`config.mk`:
```
export PLATFORM = ihp-sg13g2
export DESIGN_NAME = alu_nibble_seq_flat
export DESIGN_NICKNAME = d
export VERILOG_FILES = /design/src/rtl/alu_nibble_seq_pkg.sv /design/src/rtl/alu_nibble_seq_if.sv /design/src/rtl/alu_nibble_seq.sv /design/src/flat_wrapper.sv
export SDC_FILE = /design/constraint.sdc
export NUM_CORES = 1
export LEC_CHECK = 0
export ABC_AREA = 1
export BUFFER_PORTS_ARGS = -buffer_cell sg13g2_buf_2
export CORE_MARGIN = 24
export CORE_UTILIZATION = 58
export CTS_CLUSTER_SIZE = 8
export DETAILED_ROUTE_END_ITERATION = 12
export PLACE_DENSITY_LB_ADDON = 0.15
export SKIP_CTS_REPAIR_TIMING = 1
export SLEW_MARGIN = 25
export SYNTH_ARGS = -nofsm -noshare
export SYNTH_HDL_FRONTEND = slang
export SYNTH_SLANG_ARGS = --single-unit
```
`constraint.sdc`:
```
create_clock -name clock -period 1.4 [get_ports clock]
set_clock_uncertainty 0.2 [all_clocks]
set_input_delay 0.14 -clock clock [delete_from_list [all_inputs] [get_ports clock]]
set_output_delay 0.14 -clock clock [all_outputs]
set_load 0.02 [all_outputs]
```
`src/rtl/alu_nibble_seq_pkg.sv`:
```
// Shared definitions for the nibble-serial ALU sequencer: request op codes,
// ALU select encodings, FSM state encoding and small decode helpers.
`ifndef ALU_NIBBLE_SEQ_PKG_SV
`define ALU_NIBBLE_SEQ_PKG_SV

package alu_nibble_seq_pkg;

    // Wide operation requested by the client.
    typedef enum logic [1:0] {
        OP_ADD = 2'b00,
        OP_ADC = 2'b01,
        OP_XOR = 2'b10,
        OP_MOV = 2'b11
    } op_e;

    // 4-bit ALU select codes used by this block.
    localparam logic [2:0] ALU_SEL_ADD  = 3'b011;
    localparam logic [2:0] ALU_SEL_XOR  = 3'b100;
    localparam logic [2:0] ALU_SEL_THRU = 3'b111;

    // Sequencer states.
    typedef enum logic [1:0] {
        ST_IDLE = 2'b00,
        ST_RUN  = 2'b01,
        ST_DONE = 2'b10
    } state_e;

    // ALU select that implements one nibble of a wide op.
    function automatic logic [2:0] alu_sel_for(input op_e op);
        logic [2:0] sel;
        case (op)
            OP_ADD, OP_ADC: sel = ALU_SEL_ADD;
            OP_XOR:         sel = ALU_SEL_XOR;
            default:        sel = ALU_SEL_THRU;
        endcase
        return sel;
    endfunction

    // Only the arithmetic ops chain a carry between nibbles; the ALU adds
    // carry_in unconditionally, so the others must see carry_in = 0.
    function automatic logic op_chains_carry(input op_e op);
        return (op == OP_ADD) || (op == OP_ADC);
    endfunction

endpackage

`endif

```
`src/rtl/alu_nibble_seq_if.sv`:
```
// Request/response handshake bus plus the ALU-side signals of the
// nibble-serial sequencer. The slave modport is the sequencer itself; the
// master modport is the client that issues requests and takes responses.
interface alu_nibble_seq_if #(
    parameter int NIBBLES = 4
);
    localparam int W = 4 * NIBBLES;

    // Request channel
    logic           req_valid;
    logic           req_ready;
    logic [1:0]     req_op;
    logic           req_carry;
    logic [W-1:0]   req_a;
    logic [W-1:0]   req_b;

    // Connection to the 4-bit ALU
    logic [2:0]     alu_sel;
    logic [3:0]     alu_a;
    logic [3:0]     alu_b;
    logic           alu_carry_in;
    logic [3:0]     alu_out;
    logic           alu_carry_out;

    // Response channel
    logic           rsp_valid;
    logic           rsp_ready;
    logic [W-1:0]   rsp_result;
    logic           rsp_carry;
    logic           rsp_zero;

    modport master (
        output req_valid, req_op, req_carry, req_a, req_b, rsp_ready,
        input  req_ready, rsp_valid, rsp_result, rsp_carry, rsp_zero
    );

    modport slave (
        input  req_valid, req_op, req_carry, req_a, req_b, rsp_ready,
        input  alu_out, alu_carry_out,
        output req_ready, rsp_valid, rsp_result, rsp_carry, rsp_zero,
        output alu_sel, alu_a, alu_b, alu_carry_in
    );

endinterface

```
`src/rtl/alu_nibble_seq.sv`:
```
// Nibble-serial sequencer: runs a wide ADD/ADC/XOR/MOV through the external
// 4-bit ALU one nibble per clock, LS nibble first, chaining the carry and
// assembling the wide result. IDLE accepts a request, RUN walks the
// nibbles, DONE holds the response until it is taken.
module alu_nibble_seq
    import alu_nibble_seq_pkg::*;
#(
    parameter int NIBBLES = 4
) (
    input  logic              clock,
    input  logic              reset,
    alu_nibble_seq_if.slave   bus
);

    localparam int IDX_W = (NIBBLES > 1) ? $clog2(NIBBLES) : 1;
    localparam logic [IDX_W-1:0] LAST_IDX = IDX_W'(NIBBLES - 1);

    state_e                     r_state;
    state_e                     w_state_nxt;
    logic                       w_accept;

    logic [NIBBLES-1:0][3:0]    r_a;
    logic [NIBBLES-1:0][3:0]    r_b;
    op_e                        r_op;
    logic [NIBBLES-1:0][3:0]    r_result;
    logic                       r_carry;
    logic [IDX_W-1:0]           r_idx;

    logic                       w_run;
    logic                       w_last;

    assign w_run  = (r_state == ST_RUN);
    assign w_last = (r_idx == LAST_IDX);

    // State register; reset abandons any in-flight operation.
    always_ff @(posedge clock) begin
        if (reset) begin
            r_state <= ST_IDLE;
        end else begin
            r_state <= w_state_nxt;
        end
    end

    // Next-state decode and handshake outputs.
    always_comb begin
        w_state_nxt   = r_state;
        w_accept      = 1'b0;
        bus.req_ready = 1'b0;
        bus.rsp_valid = 1'b0;
        case (r_state)
            ST_IDLE: begin
                bus.req_ready = !reset;
                if (bus.req_valid && !reset) begin
                    w_accept    = 1'b1;
                    w_state_nxt = ST_RUN;
                end
            end
            ST_RUN: begin
                if (w_last) begin
                    w_state_nxt = ST_DONE;
                end
            end
            ST_DONE: begin
                bus.rsp_valid = 1'b1;
                if (bus.rsp_ready) begin
                    w_state_nxt = ST_IDLE;
                end
            end
            default: begin
                w_state_nxt = ST_IDLE;
            end
        endcase
    end

    // Operand capture on accept; operands are only read during RUN, so
    // they need no reset.
    always_ff @(posedge clock) begin
        if (w_accept) begin
            r_a  <= bus.req_a;
            r_b  <= bus.req_b;
            r_op <= op_e'(bus.req_op);
        end
    end

    // Result/carry/index: initialised on accept, updated once per RUN cycle
    // with the ALU's combinational answer for the current nibble.
    always_ff @(posedge clock) begin
        if (reset) begin
            r_result <= '0;
            r_carry  <= 1'b0;
            r_idx    <= '0;
        end else if (w_accept) begin
            r_result <= '0;
            r_carry  <= (op_e'(bus.req_op) == OP_ADC) ? bus.req_carry : 1'b0;
            r_idx    <= '0;
        end else if (w_run) begin
            r_result[r_idx] <= bus.alu_out;
            r_carry         <= op_chains_carry(r_op) ? bus.alu_carry_out : 1'b0;
            if (!w_last) begin
                r_idx <= r_idx + 1'b1;
            end
        end
    end

    // ALU drive: current nibble during RUN, fixed pass-through of zero
    // otherwise (and while reset is held) so the ALU never sees X.
    always_comb begin
        bus.alu_sel      = ALU_SEL_THRU;
        bus.alu_a        = 4'h0;
        bus.alu_b        = 4'h0;
        bus.alu_carry_in = 1'b0;
        if (w_run && !reset) begin
            bus.alu_sel      = alu_sel_for(r_op);
            bus.alu_a        = r_a[r_idx];
            bus.alu_b        = (r_op == OP_MOV) ? 4'h0 : r_b[r_idx];
            bus.alu_carry_in = op_chains_carry(r_op) ? r_carry : 1'b0;
        end
    end

    // Response fields come straight from registered state.
    assign bus.rsp_result = r_result;
    assign bus.rsp_carry  = r_carry;
    assign bus.rsp_zero   = (r_result == '0);

endmodule

```
`src/flat_wrapper.sv`:
```
// flat-port wrapper written by rule: the top's interface ports become plain ports
module alu_nibble_seq_flat import alu_nibble_seq_pkg::*;
#(
    parameter int NIBBLES = 4
)
  (clock, reset, bus_req_valid, bus_req_op, bus_req_carry, bus_req_a, bus_req_b, bus_rsp_ready, bus_alu_out, bus_alu_carry_out, bus_req_ready, bus_rsp_valid, bus_rsp_result, bus_rsp_carry, bus_rsp_zero, bus_alu_sel, bus_alu_a, bus_alu_b, bus_alu_carry_in);
  alu_nibble_seq_if #(.NIBBLES(NIBBLES)) bus_i ();
  input  logic clock;
  input  logic reset;
  input wire logic [$bits(bus_i.req_valid)-1:0] bus_req_valid;
  input wire logic [$bits(bus_i.req_op)-1:0] bus_req_op;
  input wire logic [$bits(bus_i.req_carry)-1:0] bus_req_carry;
  input wire logic [$bits(bus_i.req_a)-1:0] bus_req_a;
  input wire logic [$bits(bus_i.req_b)-1:0] bus_req_b;
  input wire logic [$bits(bus_i.rsp_ready)-1:0] bus_rsp_ready;
  input wire logic [$bits(bus_i.alu_out)-1:0] bus_alu_out;
  input wire logic [$bits(bus_i.alu_carry_out)-1:0] bus_alu_carry_out;
  output wire logic [$bits(bus_i.req_ready)-1:0] bus_req_ready;
  output wire logic [$bits(bus_i.rsp_valid)-1:0] bus_rsp_valid;
  output wire logic [$bits(bus_i.rsp_result)-1:0] bus_rsp_result;
  output wire logic [$bits(bus_i.rsp_carry)-1:0] bus_rsp_carry;
  output wire logic [$bits(bus_i.rsp_zero)-1:0] bus_rsp_zero;
  output wire logic [$bits(bus_i.alu_sel)-1:0] bus_alu_sel;
  output wire logic [$bits(bus_i.alu_a)-1:0] bus_alu_a;
  output wire logic [$bits(bus_i.alu_b)-1:0] bus_alu_b;
  output wire logic [$bits(bus_i.alu_carry_in)-1:0] bus_alu_carry_in;
  assign bus_i.req_valid = bus_req_valid;
  assign bus_i.req_op = bus_req_op;
  assign bus_i.req_carry = bus_req_carry;
  assign bus_i.req_a = bus_req_a;
  assign bus_i.req_b = bus_req_b;
  assign bus_i.rsp_ready = bus_rsp_ready;
  assign bus_i.alu_out = bus_alu_out;
  assign bus_i.alu_carry_out = bus_alu_carry_out;
  assign bus_req_ready = bus_i.req_ready;
  assign bus_rsp_valid = bus_i.rsp_valid;
  assign bus_rsp_result = bus_i.rsp_result;
  assign bus_rsp_carry = bus_i.rsp_carry;
  assign bus_rsp_zero = bus_i.rsp_zero;
  assign bus_alu_sel = bus_i.alu_sel;
  assign bus_alu_a = bus_i.alu_a;
  assign bus_alu_b = bus_i.alu_b;
  assign bus_alu_carry_in = bus_i.alu_carry_in;
  alu_nibble_seq #(.NIBBLES(NIBBLES)) u_core (.clock(clock), .reset(reset), .bus(bus_i));
endmodule
```
`ihp-sg13g2_excerpts/config.mk`:
```
# Some lines of ihp-sg13g2/config.mk
# The design's config.mk overrides what is set with ?=.
export DONT_USE_CELLS += \
sg13g2_lgcp_1 \
sg13g2_sighold \
sg13g2_slgcp_1 \
sg13g2_dfrbp_2
export MIN_ROUTING_LAYER    ?= Metal2
export MAX_ROUTING_LAYER    ?= Metal5
```
`ihp-sg13g2_excerpts/tech.lef`:
```
# Some lines of ihp-sg13g2/lef/sg13g2_tech.lef
LAYER Metal1
  TYPE ROUTING ;
  DIRECTION HORIZONTAL ;
  PITCH 0.42 ;
  WIDTH 0.16 ;
END Metal1
LAYER Metal2
  TYPE ROUTING ;
  DIRECTION VERTICAL ;
  PITCH 0.48 ;
  WIDTH 0.20 ;
END Metal2
LAYER Metal3
  TYPE ROUTING ;
  DIRECTION HORIZONTAL ;
  PITCH 0.42 ;
  WIDTH 0.20 ;
END Metal3
LAYER Metal4
  TYPE ROUTING ;
  DIRECTION VERTICAL ;
  PITCH 0.48 ;
  WIDTH 0.20 ;
END Metal4
LAYER Metal5
  TYPE ROUTING ;
  DIRECTION HORIZONTAL ;
  PITCH 0.42 ;
  WIDTH 0.20 ;
END Metal5
# Some lines of ihp-sg13g2/lef/sg13g2_stdcell.lef
SITE CoreSite
  CLASS CORE ;
  SIZE 0.48 BY 3.78 ;
END CoreSite
```
`ihp-sg13g2_excerpts/setRC.tcl`:
```
# Some lines of ihp-sg13g2/setRC.tcl
# Resistance in kohm and capacitance in pF, per um of wire. Final timing uses extracted values instead.
set_layer_rc -layer Metal2 -resistance 2.53519E-03 -capacitance 1.69121E-04
set_layer_rc -layer Metal3 -resistance 1.54329E-03 -capacitance 1.82832E-04
set_layer_rc -layer Metal4 -resistance 6.31424E-04 -capacitance 1.66454E-04
set_layer_rc -layer Metal5 -resistance 6.84051E-04 -capacitance 8.57431E-05
set_wire_rc -signal -resistance 2.07259E-03 -capacitance 1.73072E-04
set_wire_rc -clock -resistance 2.48603E-03 -capacitance 1.44812E-04
```
`ihp-sg13g2_excerpts/cells.lib`:
```
/* An excerpt, not the whole library; the values are those that the flow read. Cells: for some kinds
   of gate, the type with the most total area after synthesis. It also covers part of the worst
   setup path after synthesis. Some of that path's arcs have their delay table, with only the index
   points near the path's slews and loads. The other tables are samples, cut to their first index
   points. Everything else is left out. */
/* ihp-sg13g2/lib/sg13g2_stdcell_typ_1p20V_25C.lib */
library (sg13g2_stdcell_typ_1p20V_25C) {
  delay_model : table_lookup;
  capacitive_load_unit (1,pf);
  leakage_power_unit : "1pW";
  time_unit : "1ns";
  voltage_unit : "1V";
  input_threshold_pct_fall : 50;
  input_threshold_pct_rise : 50;
  nom_temperature : 25;
  nom_voltage : 1.2;
  output_threshold_pct_fall : 50;
  output_threshold_pct_rise : 50;
  slew_lower_threshold_pct_fall : 20;
  slew_lower_threshold_pct_rise : 20;
  slew_upper_threshold_pct_fall : 80;
  slew_upper_threshold_pct_rise : 80;
  operating_conditions (sg13g2_stdcell_typ_1p20V_25C) {
    process : 1;
    temperature : 25;
    voltage : 1.2;
  }
  power_lut_template (POWER_7x7ds1) {
    variable_1 : input_transition_time;
    variable_2 : total_output_net_capacitance;
  }
  lu_table_template (TIMING_DELAY_7x7ds1) {
    variable_1 : input_net_transition;
    variable_2 : total_output_net_capacitance;
  }
  power_lut_template (passive_POWER_7x1ds1) {
    variable_1 : input_transition_time;
  }
  cell (sg13g2_buf_1) {
    area : 7.2576;
    pin (X) {
      direction : "output";
      function : "A";
      timing () {
        related_pin : "A";
        timing_sense : positive_unate;
        timing_type : combinational;
        cell_fall (TIMING_DELAY_7x7ds1) {
          index_1 ("0.0966, 0.174, 0.3294, 0.6408");
          index_2 ("0.001, 0.0234");
          values ( \
            "0.0854813, 0.142136", \
            "0.105421, 0.163464", \
            "0.132725, 0.194589", \
            "0.16867, 0.237272" \
          );
        }
      }
    }
    pin (A) {
      direction : "input";
      capacitance : 0.00226339;
      rise_capacitance : 0.00229273;
      fall_capacitance : 0.00223405;
    }
  }
  cell (sg13g2_dfrbpq_1) {
    area : 48.9888;
    cell_leakage_power : 510.516;
    pin (Q) {
      direction : "output";
      function : "IQ";
      timing () {
        related_pin : "CLK";
        timing_sense : non_unate;
        timing_type : rising_edge;
        cell_fall (TIMING_DELAY_7x7ds1) {
          index_1 ("0.0186, 0.0966");
          index_2 ("0.001, 0.0234, 0.039");
          values ( \
            "0.154285, 0.209118, 0.243731", \
            "0.191894, 0.246853, 0.281603" \
          );
        }
      }
    }
    pin (CLK) {
      direction : "input";
      capacitance : 0.00276968;
      rise_capacitance : 0.00296935;
      fall_capacitance : 0.00253673;
      internal_power () {
        rise_power (passive_POWER_7x1ds1) {
          index_1 ("0.0186, 0.0966, 0.174");
          values ( \
            "0.0110468, 0.0106605, 0.0106869" \
          );
        }
      }
    }
    pin (D) {
      direction : "input";
      capacitance : 0.00141962;
      rise_capacitance : 0.00140953;
      fall_capacitance : 0.00142972;
    }
    pin (RESET_B) {
      direction : "input";
      capacitance : 0.00508666;
      rise_capacitance : 0.00509659;
      fall_capacitance : 0.00507838;
    }
    ff (IQ,IQN) {
      clear : "RESET_B'";
      clocked_on : "CLK";
      next_state : "D";
    }
  }
  cell (sg13g2_inv_2) {
    area : 7.2576;
    pin (Y) {
      direction : "output";
      function : "!(A)";
      timing () {
        related_pin : "A";
        timing_sense : negative_unate;
        timing_type : combinational;
        cell_rise (TIMING_DELAY_7x7ds1) {
          index_1 ("0.0186, 0.0966");
          index_2 ("0.001, 0.0468");
          values ( \
            "0.0178818, 0.0843021", \
            "0.0336635, 0.126716" \
          );
        }
      }
    }
    pin (A) {
      direction : "input";
      capacitance : 0.00567488;
      rise_capacitance : 0.0057764;
      fall_capacitance : 0.00557335;
    }
  }
  cell (sg13g2_nand2_1) {
    area : 7.2576;
    cell_leakage_power : 81.2456;
    pin (Y) {
      direction : "output";
      function : "!(A*B)";
      internal_power () {
        related_pin : "B";
        rise_power (POWER_7x7ds1) {
          index_1 ("0.0186, 0.0966, 0.174");
          index_2 ("0.001, 0.0234, 0.039");
          values ( \
            "0.00191815, 0.00206323, 0.00203896", \
            "0.00176814, 0.00192937, 0.00193448", \
            "0.00188254, 0.00186873, 0.00190522" \
          );
        }
      }
    }
    pin (A) {
      direction : "input";
      capacitance : 0.00288593;
      rise_capacitance : 0.00292764;
      fall_capacitance : 0.00284422;
    }
    pin (B) {
      direction : "input";
      capacitance : 0.00297812;
      rise_capacitance : 0.00309603;
      fall_capacitance : 0.0028602;
    }
  }
  cell (sg13g2_nand2_2) {
    area : 10.8864;
    pin (Y) {
      direction : "output";
      function : "!(A*B)";
      timing () {
        related_pin : "A";
        timing_sense : negative_unate;
        timing_type : combinational;
        cell_fall (TIMING_DELAY_7x7ds1) {
          index_1 ("0.0186, 0.0966");
          index_2 ("0.001, 0.0468, 0.078");
          values ( \
            "0.027759, 0.128487, 0.194985", \
            "0.0486642, 0.169885, 0.237191" \
          );
        }
      }
    }
    pin (A) {
      direction : "input";
      capacitance : 0.00559162;
      rise_capacitance : 0.00568422;
      fall_capacitance : 0.00549903;
    }
    pin (B) {
      direction : "input";
      capacitance : 0.00571313;
      rise_capacitance : 0.00595231;
      fall_capacitance : 0.00547395;
    }
  }
  cell (sg13g2_nand3_1) {
    area : 9.072;
    pin (Y) {
      direction : "output";
      function : "!(A*B*C)";
      timing () {
        related_pin : "A";
        timing_sense : negative_unate;
        timing_type : combinational;
        cell_fall (TIMING_DELAY_7x7ds1) {
          index_1 ("0.0186, 0.0966");
          index_2 ("0.001, 0.0234");
          values ( \
            "0.0439296, 0.180243", \
            "0.0694206, 0.217081" \
          );
        }
      }
    }
    pin (A) {
      direction : "input";
      capacitance : 0.00287977;
      rise_capacitance : 0.00291574;
      fall_capacitance : 0.0028438;
    }
    pin (B) {
      direction : "input";
      capacitance : 0.00300949;
      rise_capacitance : 0.00311491;
      fall_capacitance : 0.00290407;
    }
    pin (C) {
      direction : "input";
      capacitance : 0.00297917;
      rise_capacitance : 0.00310025;
      fall_capacitance : 0.00285809;
    }
  }
  cell (sg13g2_nor2_1) {
    area : 7.2576;
    cell_leakage_power : 82.9235;
    pin (Y) {
      direction : "output";
      function : "!(A+B)";
    }
    pin (A) {
      direction : "input";
      capacitance : 0.00304068;
      rise_capacitance : 0.00301218;
      fall_capacitance : 0.00306918;
    }
    pin (B) {
      direction : "input";
      capacitance : 0.00291906;
      rise_capacitance : 0.00299277;
      fall_capacitance : 0.00284534;
    }
  }
  cell (sg13g2_nor2_2) {
    area : 10.8864;
    pin (Y) {
      direction : "output";
      function : "!(A+B)";
      timing () {
        related_pin : "B";
        timing_sense : negative_unate;
        timing_type : combinational;
        cell_rise (TIMING_DELAY_7x7ds1) {
          index_1 ("0.0186, 0.0966");
          index_2 ("0.001, 0.0234");
          values ( \
            "0.0310609, 0.0993172", \
            "0.0515849, 0.133242" \
          );
        }
      }
    }
    pin (A) {
      direction : "input";
      capacitance : 0.00580332;
      rise_capacitance : 0.0057576;
      fall_capacitance : 0.00584904;
    }
    pin (B) {
      direction : "input";
      capacitance : 0.00560432;
      rise_capacitance : 0.00575112;
      fall_capacitance : 0.00545751;
    }
  }
  cell (sg13g2_o21ai_1) {
    area : 9.072;
    cell_leakage_power : 126.64;
    pin (Y) {
      direction : "output";
      function : "!((A1+A2)*B1)";
    }
    pin (A1) {
      direction : "input";
      capacitance : 0.00337155;
      rise_capacitance : 0.00346418;
      fall_capacitance : 0.00327892;
    }
    pin (A2) {
      direction : "input";
      capacitance : 0.0033406;
      rise_capacitance : 0.00352754;
      fall_capacitance : 0.00315366;
    }
    pin (B1) {
      direction : "input";
      capacitance : 0.00320963;
      rise_capacitance : 0.00329962;
      fall_capacitance : 0.00311964;
    }
  }
}
```
* Cells and area after synthesis, for the excerpt's cell types *
cells by type
  cell              count  area (µm²)
  dfrbpq_1          55     2694.4
  nand2_1           107    776.6
  nor2_1            50     362.9
  o21ai_1           35     317.5
  nand3_1           18     163.3
  nor2_2            9      98.0
  inv_2             3      21.8
  buf_1             2      14.5
  nand2_2           1      10.9
  other types (13)  76     696.7
  total             356    5156.5

* Worst setup path after synthesis, arc by arc *
No wires, ideal clock.

start of the path
  path kind = flip-flop to output port
  clock arrival at the launching flip-flop = 0.0000 ns

arcs
  cell      timing arc  edge in and out  input transition (ns)  output load (pF)  cell delay (ns)  output arrival (ns)
  dfrbpq_1  CLK -> Q    rise -> fall     0.0000                 0.0169            0.1842           0.1842
  inv_2     A -> Y      fall -> rise     0.0600                 0.0087            0.0398           0.2239
  nand2_2   A -> Y      rise -> fall     0.0326                 0.0198            0.0745           0.2984
  nor2_2    B -> Y      fall -> rise     0.0746                 0.0148            0.0937           0.3921
  nand3_1   A -> Y      rise -> fall     0.0857                 0.0222            0.2043           0.5964
  buf_1     A -> X      fall -> fall     0.2046                 0.0200            0.1607           0.7570

at the end point
  arrival time = 0.7570 ns
  required time = 1.0600 ns
  path slack = 0.3030 ns

==> key figures <==
GRT
  • Number of global-route vias before repair: 2550
  • Initial antenna violation count: 0
  • Total GRT Usage: 0.0689
  • Global route overflow: 0
  • Largest net degree at the start of global routing: 9
  • First-pass GRT wire length: 15800 um

Power and ir drop
  • Worst VDD drop: 5.74 mV
  • Combinational group share of total power: 0.162
  • LEAKAGE: 136 nW
  • Sequential power share: 0.681
  • Final Power: 0.00361 W
  • Switch Pwr: 0.000715 W
  • Clock power frac: 0.157
  • PwrDens: 490 mW/mm^2
  • Int Power: 0.00290 W
  • Sw Ratio: 0.198

Detailed routing
  • DRT Pass-1 Iters: 4
  • DR vias/cell: 5.03
  • Initial drt markers: 263
  • Wirelength, routed: 12200 um
  • Final ANT Viol Nets: 0
  • Drt drc: 0
  • Vias after detailed routing: 2839
  • WL/cell: 21.6 um

Yosys
  • Synth warn: 1
  • Biggest area consumer among synthesized cells: dfrbpq_1
  • Cells after Synth: 356
  • Area contributors post-synth: dfrbpq_1, nand2_1, nor2_1
  • Post-synthesis sequential area ratio: 0.523
  • Synth Area per Inst: 14.5 um^2
  • Post-synthesis register bit count: 55
  • Area share of the leading cell type in the synthesized netlist: 0.523
  • Synthesized cell area: 0.00516 mm^2
  • Dominant synthesized flop cell: dfrbpq_1
  • Distinct cell type count after synthesis: 22

Setup path
  • CP dominant cell by count: nor2_2
  • Crit path max-delay family: simple AND/OR/NAND/NOR gates
  • CP Capture Type: primary output
  • Critical path type: register to primary output
  • FF-to-FF Start: u_core.r_idx[0]$_SDFFE_PP0P_
  • Reg2reg end: u_core.r_state[1]$_SDFFE_PP0P_
  • Type of element launching the critical path: register
  • R2R cell count: 6
  • Critical path's slowest cell: dfrbpq_2
  • Req. time, crit path: 1060 ps
  • Crit path cell chain: nor2_2, buf_1, nand2_1, nand2_1, nor2_2, nor2_2, buf_8
  • CP max FO: 7
  • Largest stage delay on the critical path: 230 ps
  • Worst Path Buf+Inv: 2
  • Worst R2R Setup Slack: 50 ps
  • Crit path DAT: 1040 ps

STA
  • Final-report max-slew violation count: 0
  • Max-slew headroom: 0.936
  • Final setup fails: 0
  • Maximum operating frequency: 725 MHz
  • Slew @ Worst Pin: 160 ps
  • Pins over their fanout limit: 0
  • Minimum clock period: 1380 ps
  • Post-route clock period utilization: 0.986
  • Final hold violation count: 0
  • RSZ-0062 raised after global routing: true

Placed design
  • DP Area: 0.00615 mm^2
  • Hpwl dp: 8260 um
  • I/O Buffers: 75
  • RePlAce Congestion: 0.507

Flow run
  • Number of max-cap violations: 0

Floorplanning
  • Die ar.: 0.0202 mm^2
  • Chip Width: 142 um
  • Starting Density: 0.604
  • Die height: 142 um
  • Row cnt: 24
  • Ports: 76
  • Floorplan Core Area: 0.00853 mm^2
  • Tapcell count: 0

Worst hold path
  • Hold Path Stages: 6
  • Hold Startpoint: reset
  • Hold EP: u_core.bus.rsp_carry$_SDFFE_PP0P_
  • Type of the most critical hold path: primary input to register

Clock tree
  • Clock Latency Late Sink: 220 ps
  • Worst-path clk slew: 50 ps
  • Max clock buf depth: 2
  • TritonCTS clock tree: built
  • H-tree depth: 3
  • Clock buffer count from CTS: 9
  • CTS Sinks: 55
  • Root buffer cell: buf_4

Cells and area
  • Post-Layout Inst Area: 0.00736 mm^2
  • Commonest cells after routing, fill and taps aside: nand2_1, buf_2, tiehi
  • # diodes: 0
  • Final #Nets: 609
  • Commonest non-fill, non-tap cell in the layout: nand2_1
  • Area grow syn2layout: 42.8%
  • Ratio of cells with drive above 1 in the final layout: 0.245

Run status
  • Status: finished, final reports clean
==> stage by stage <==
| stage | setup WS (ps) | util | TNS, ps | hold slack (ps) | cells |
|---|---|---|---|---|---|
| 3_5_place_dp | 168 | 0.721 | 0 | 90.6 | 496 |
| 3_3_place_gp | 202 | 0.721 | 0 | 88.5 | 496 |
| 6_report | 19.9 | 0.863 | 0 | 16.4 | 564 |
| 5_1_grt | -61.9 | 0.863 | -409 | 23.7 | 564 |
| 2_1_floorplan | 303 | - | 0 | -4.15 | 410 |
| 4_1_cts | -93.8 | 0.737 | -513 | -135 | 506 |
==> flip-flops by register name, summed over array words and instances (netlist names) <==
signal	cells
u_core.bus.rsp_result	16
u_core.r_a	16
u_core.r_b	16
u_core.r_idx	2
u_core.r_op	2
u_core.r_state	2
u_core.bus.rsp_carry	1
==> metal layers <==
metal | track usage | up-vias | share of wire | routed length [um]
Metal5 | 0 | - | 0 | 0
Metal4 | 0 | 0 | 0.055 | 665
Metal3 | 0.106 | 100 | 0.38 | 4560
Metal2 | 0.179 | 1242 | 0.57 | 6940
Metal1 | - | 1497 | - | -
==> final cells by class <==
| type | count | area (um^2) |
|---|---|---|
| inverters | 49 | 283 |
| repair buffers | 158 | 1860 |
| clock inverters | 1 | 5.44 |
| clock buffers | 9 | 131 |
| flip-flops and latches | 55 | 2700 |
| fillers | 300 | 1170 |
| tie cells | 55 | 399 |
| multi-input cells | 237 | 1980 |
==> power groups by stage <==
stage	Clock [W]	Sequential, W	Combinational (W)
after floorplan	0	0.00246	0.000305
after global placement	0	0.00247	0.000409
after detailed placement	0	0.00248	0.000426
after CTS	0.000576	0.00245	0.000428
after global routing	0.000633	0.00247	0.000646
final	0.000567	0.00246	0.000585
==> worst min-delay path, cell delays in order <==
cell and delay, ps:
buf_2 80, inv_2 40, nand2_1 30, nor2b_1 30, nand3_1 40, nand2_1 50
==> synthesized netlist by cell type (2+ instances only) <==
master,number
buf_1,2
dfrbpq_1,55
buf_2,2
o21ai_1,35
nand4_1,2
inv_2,3
nand2_1,107
nand3_1,18
nor2_2,9
nor2b_1,2
buf_8,8
nor2_1,50
inv_1,45
a21oi_1,10
==> how the worst max path moves through the flow <==
stage                                        start        endpoint  slack (ps)  depth (start not counted)
floorplan           u_core.r_state[1]$_SDFFE_PP0P_  bus_alu_sel[1]         300                          5
global placement    u_core.r_state[0]$_SDFFE_PP0P_    bus_alu_b[1]         200                          5
detailed placement  u_core.r_state[1]$_SDFFE_PP0P_    bus_alu_b[1]         170                          6
CTS                 u_core.r_state[1]$_SDFFE_PP0P_    bus_alu_b[1]         -90                          6
global route          u_core.r_idx[1]$_SDFFE_PP0P_    bus_alu_b[0]         -60                          8
finish                u_core.r_idx[1]$_SDFFE_PP0P_    bus_alu_a[2]          20                          7
==> cell families (layout without fill, tap and decap cells) <==
group / Yosys count / in the layout / synth area share
buf+inv: 63 / 217 / 0.108
compound gates: 47 / 47 / 0.0844
other cells: 1 / 55 / 0.00141
flops: 55 / 55 / 0.523
simple gates: 190 / 190 / 0.283
No activity file was read; power rests on OpenSTA's default activity.
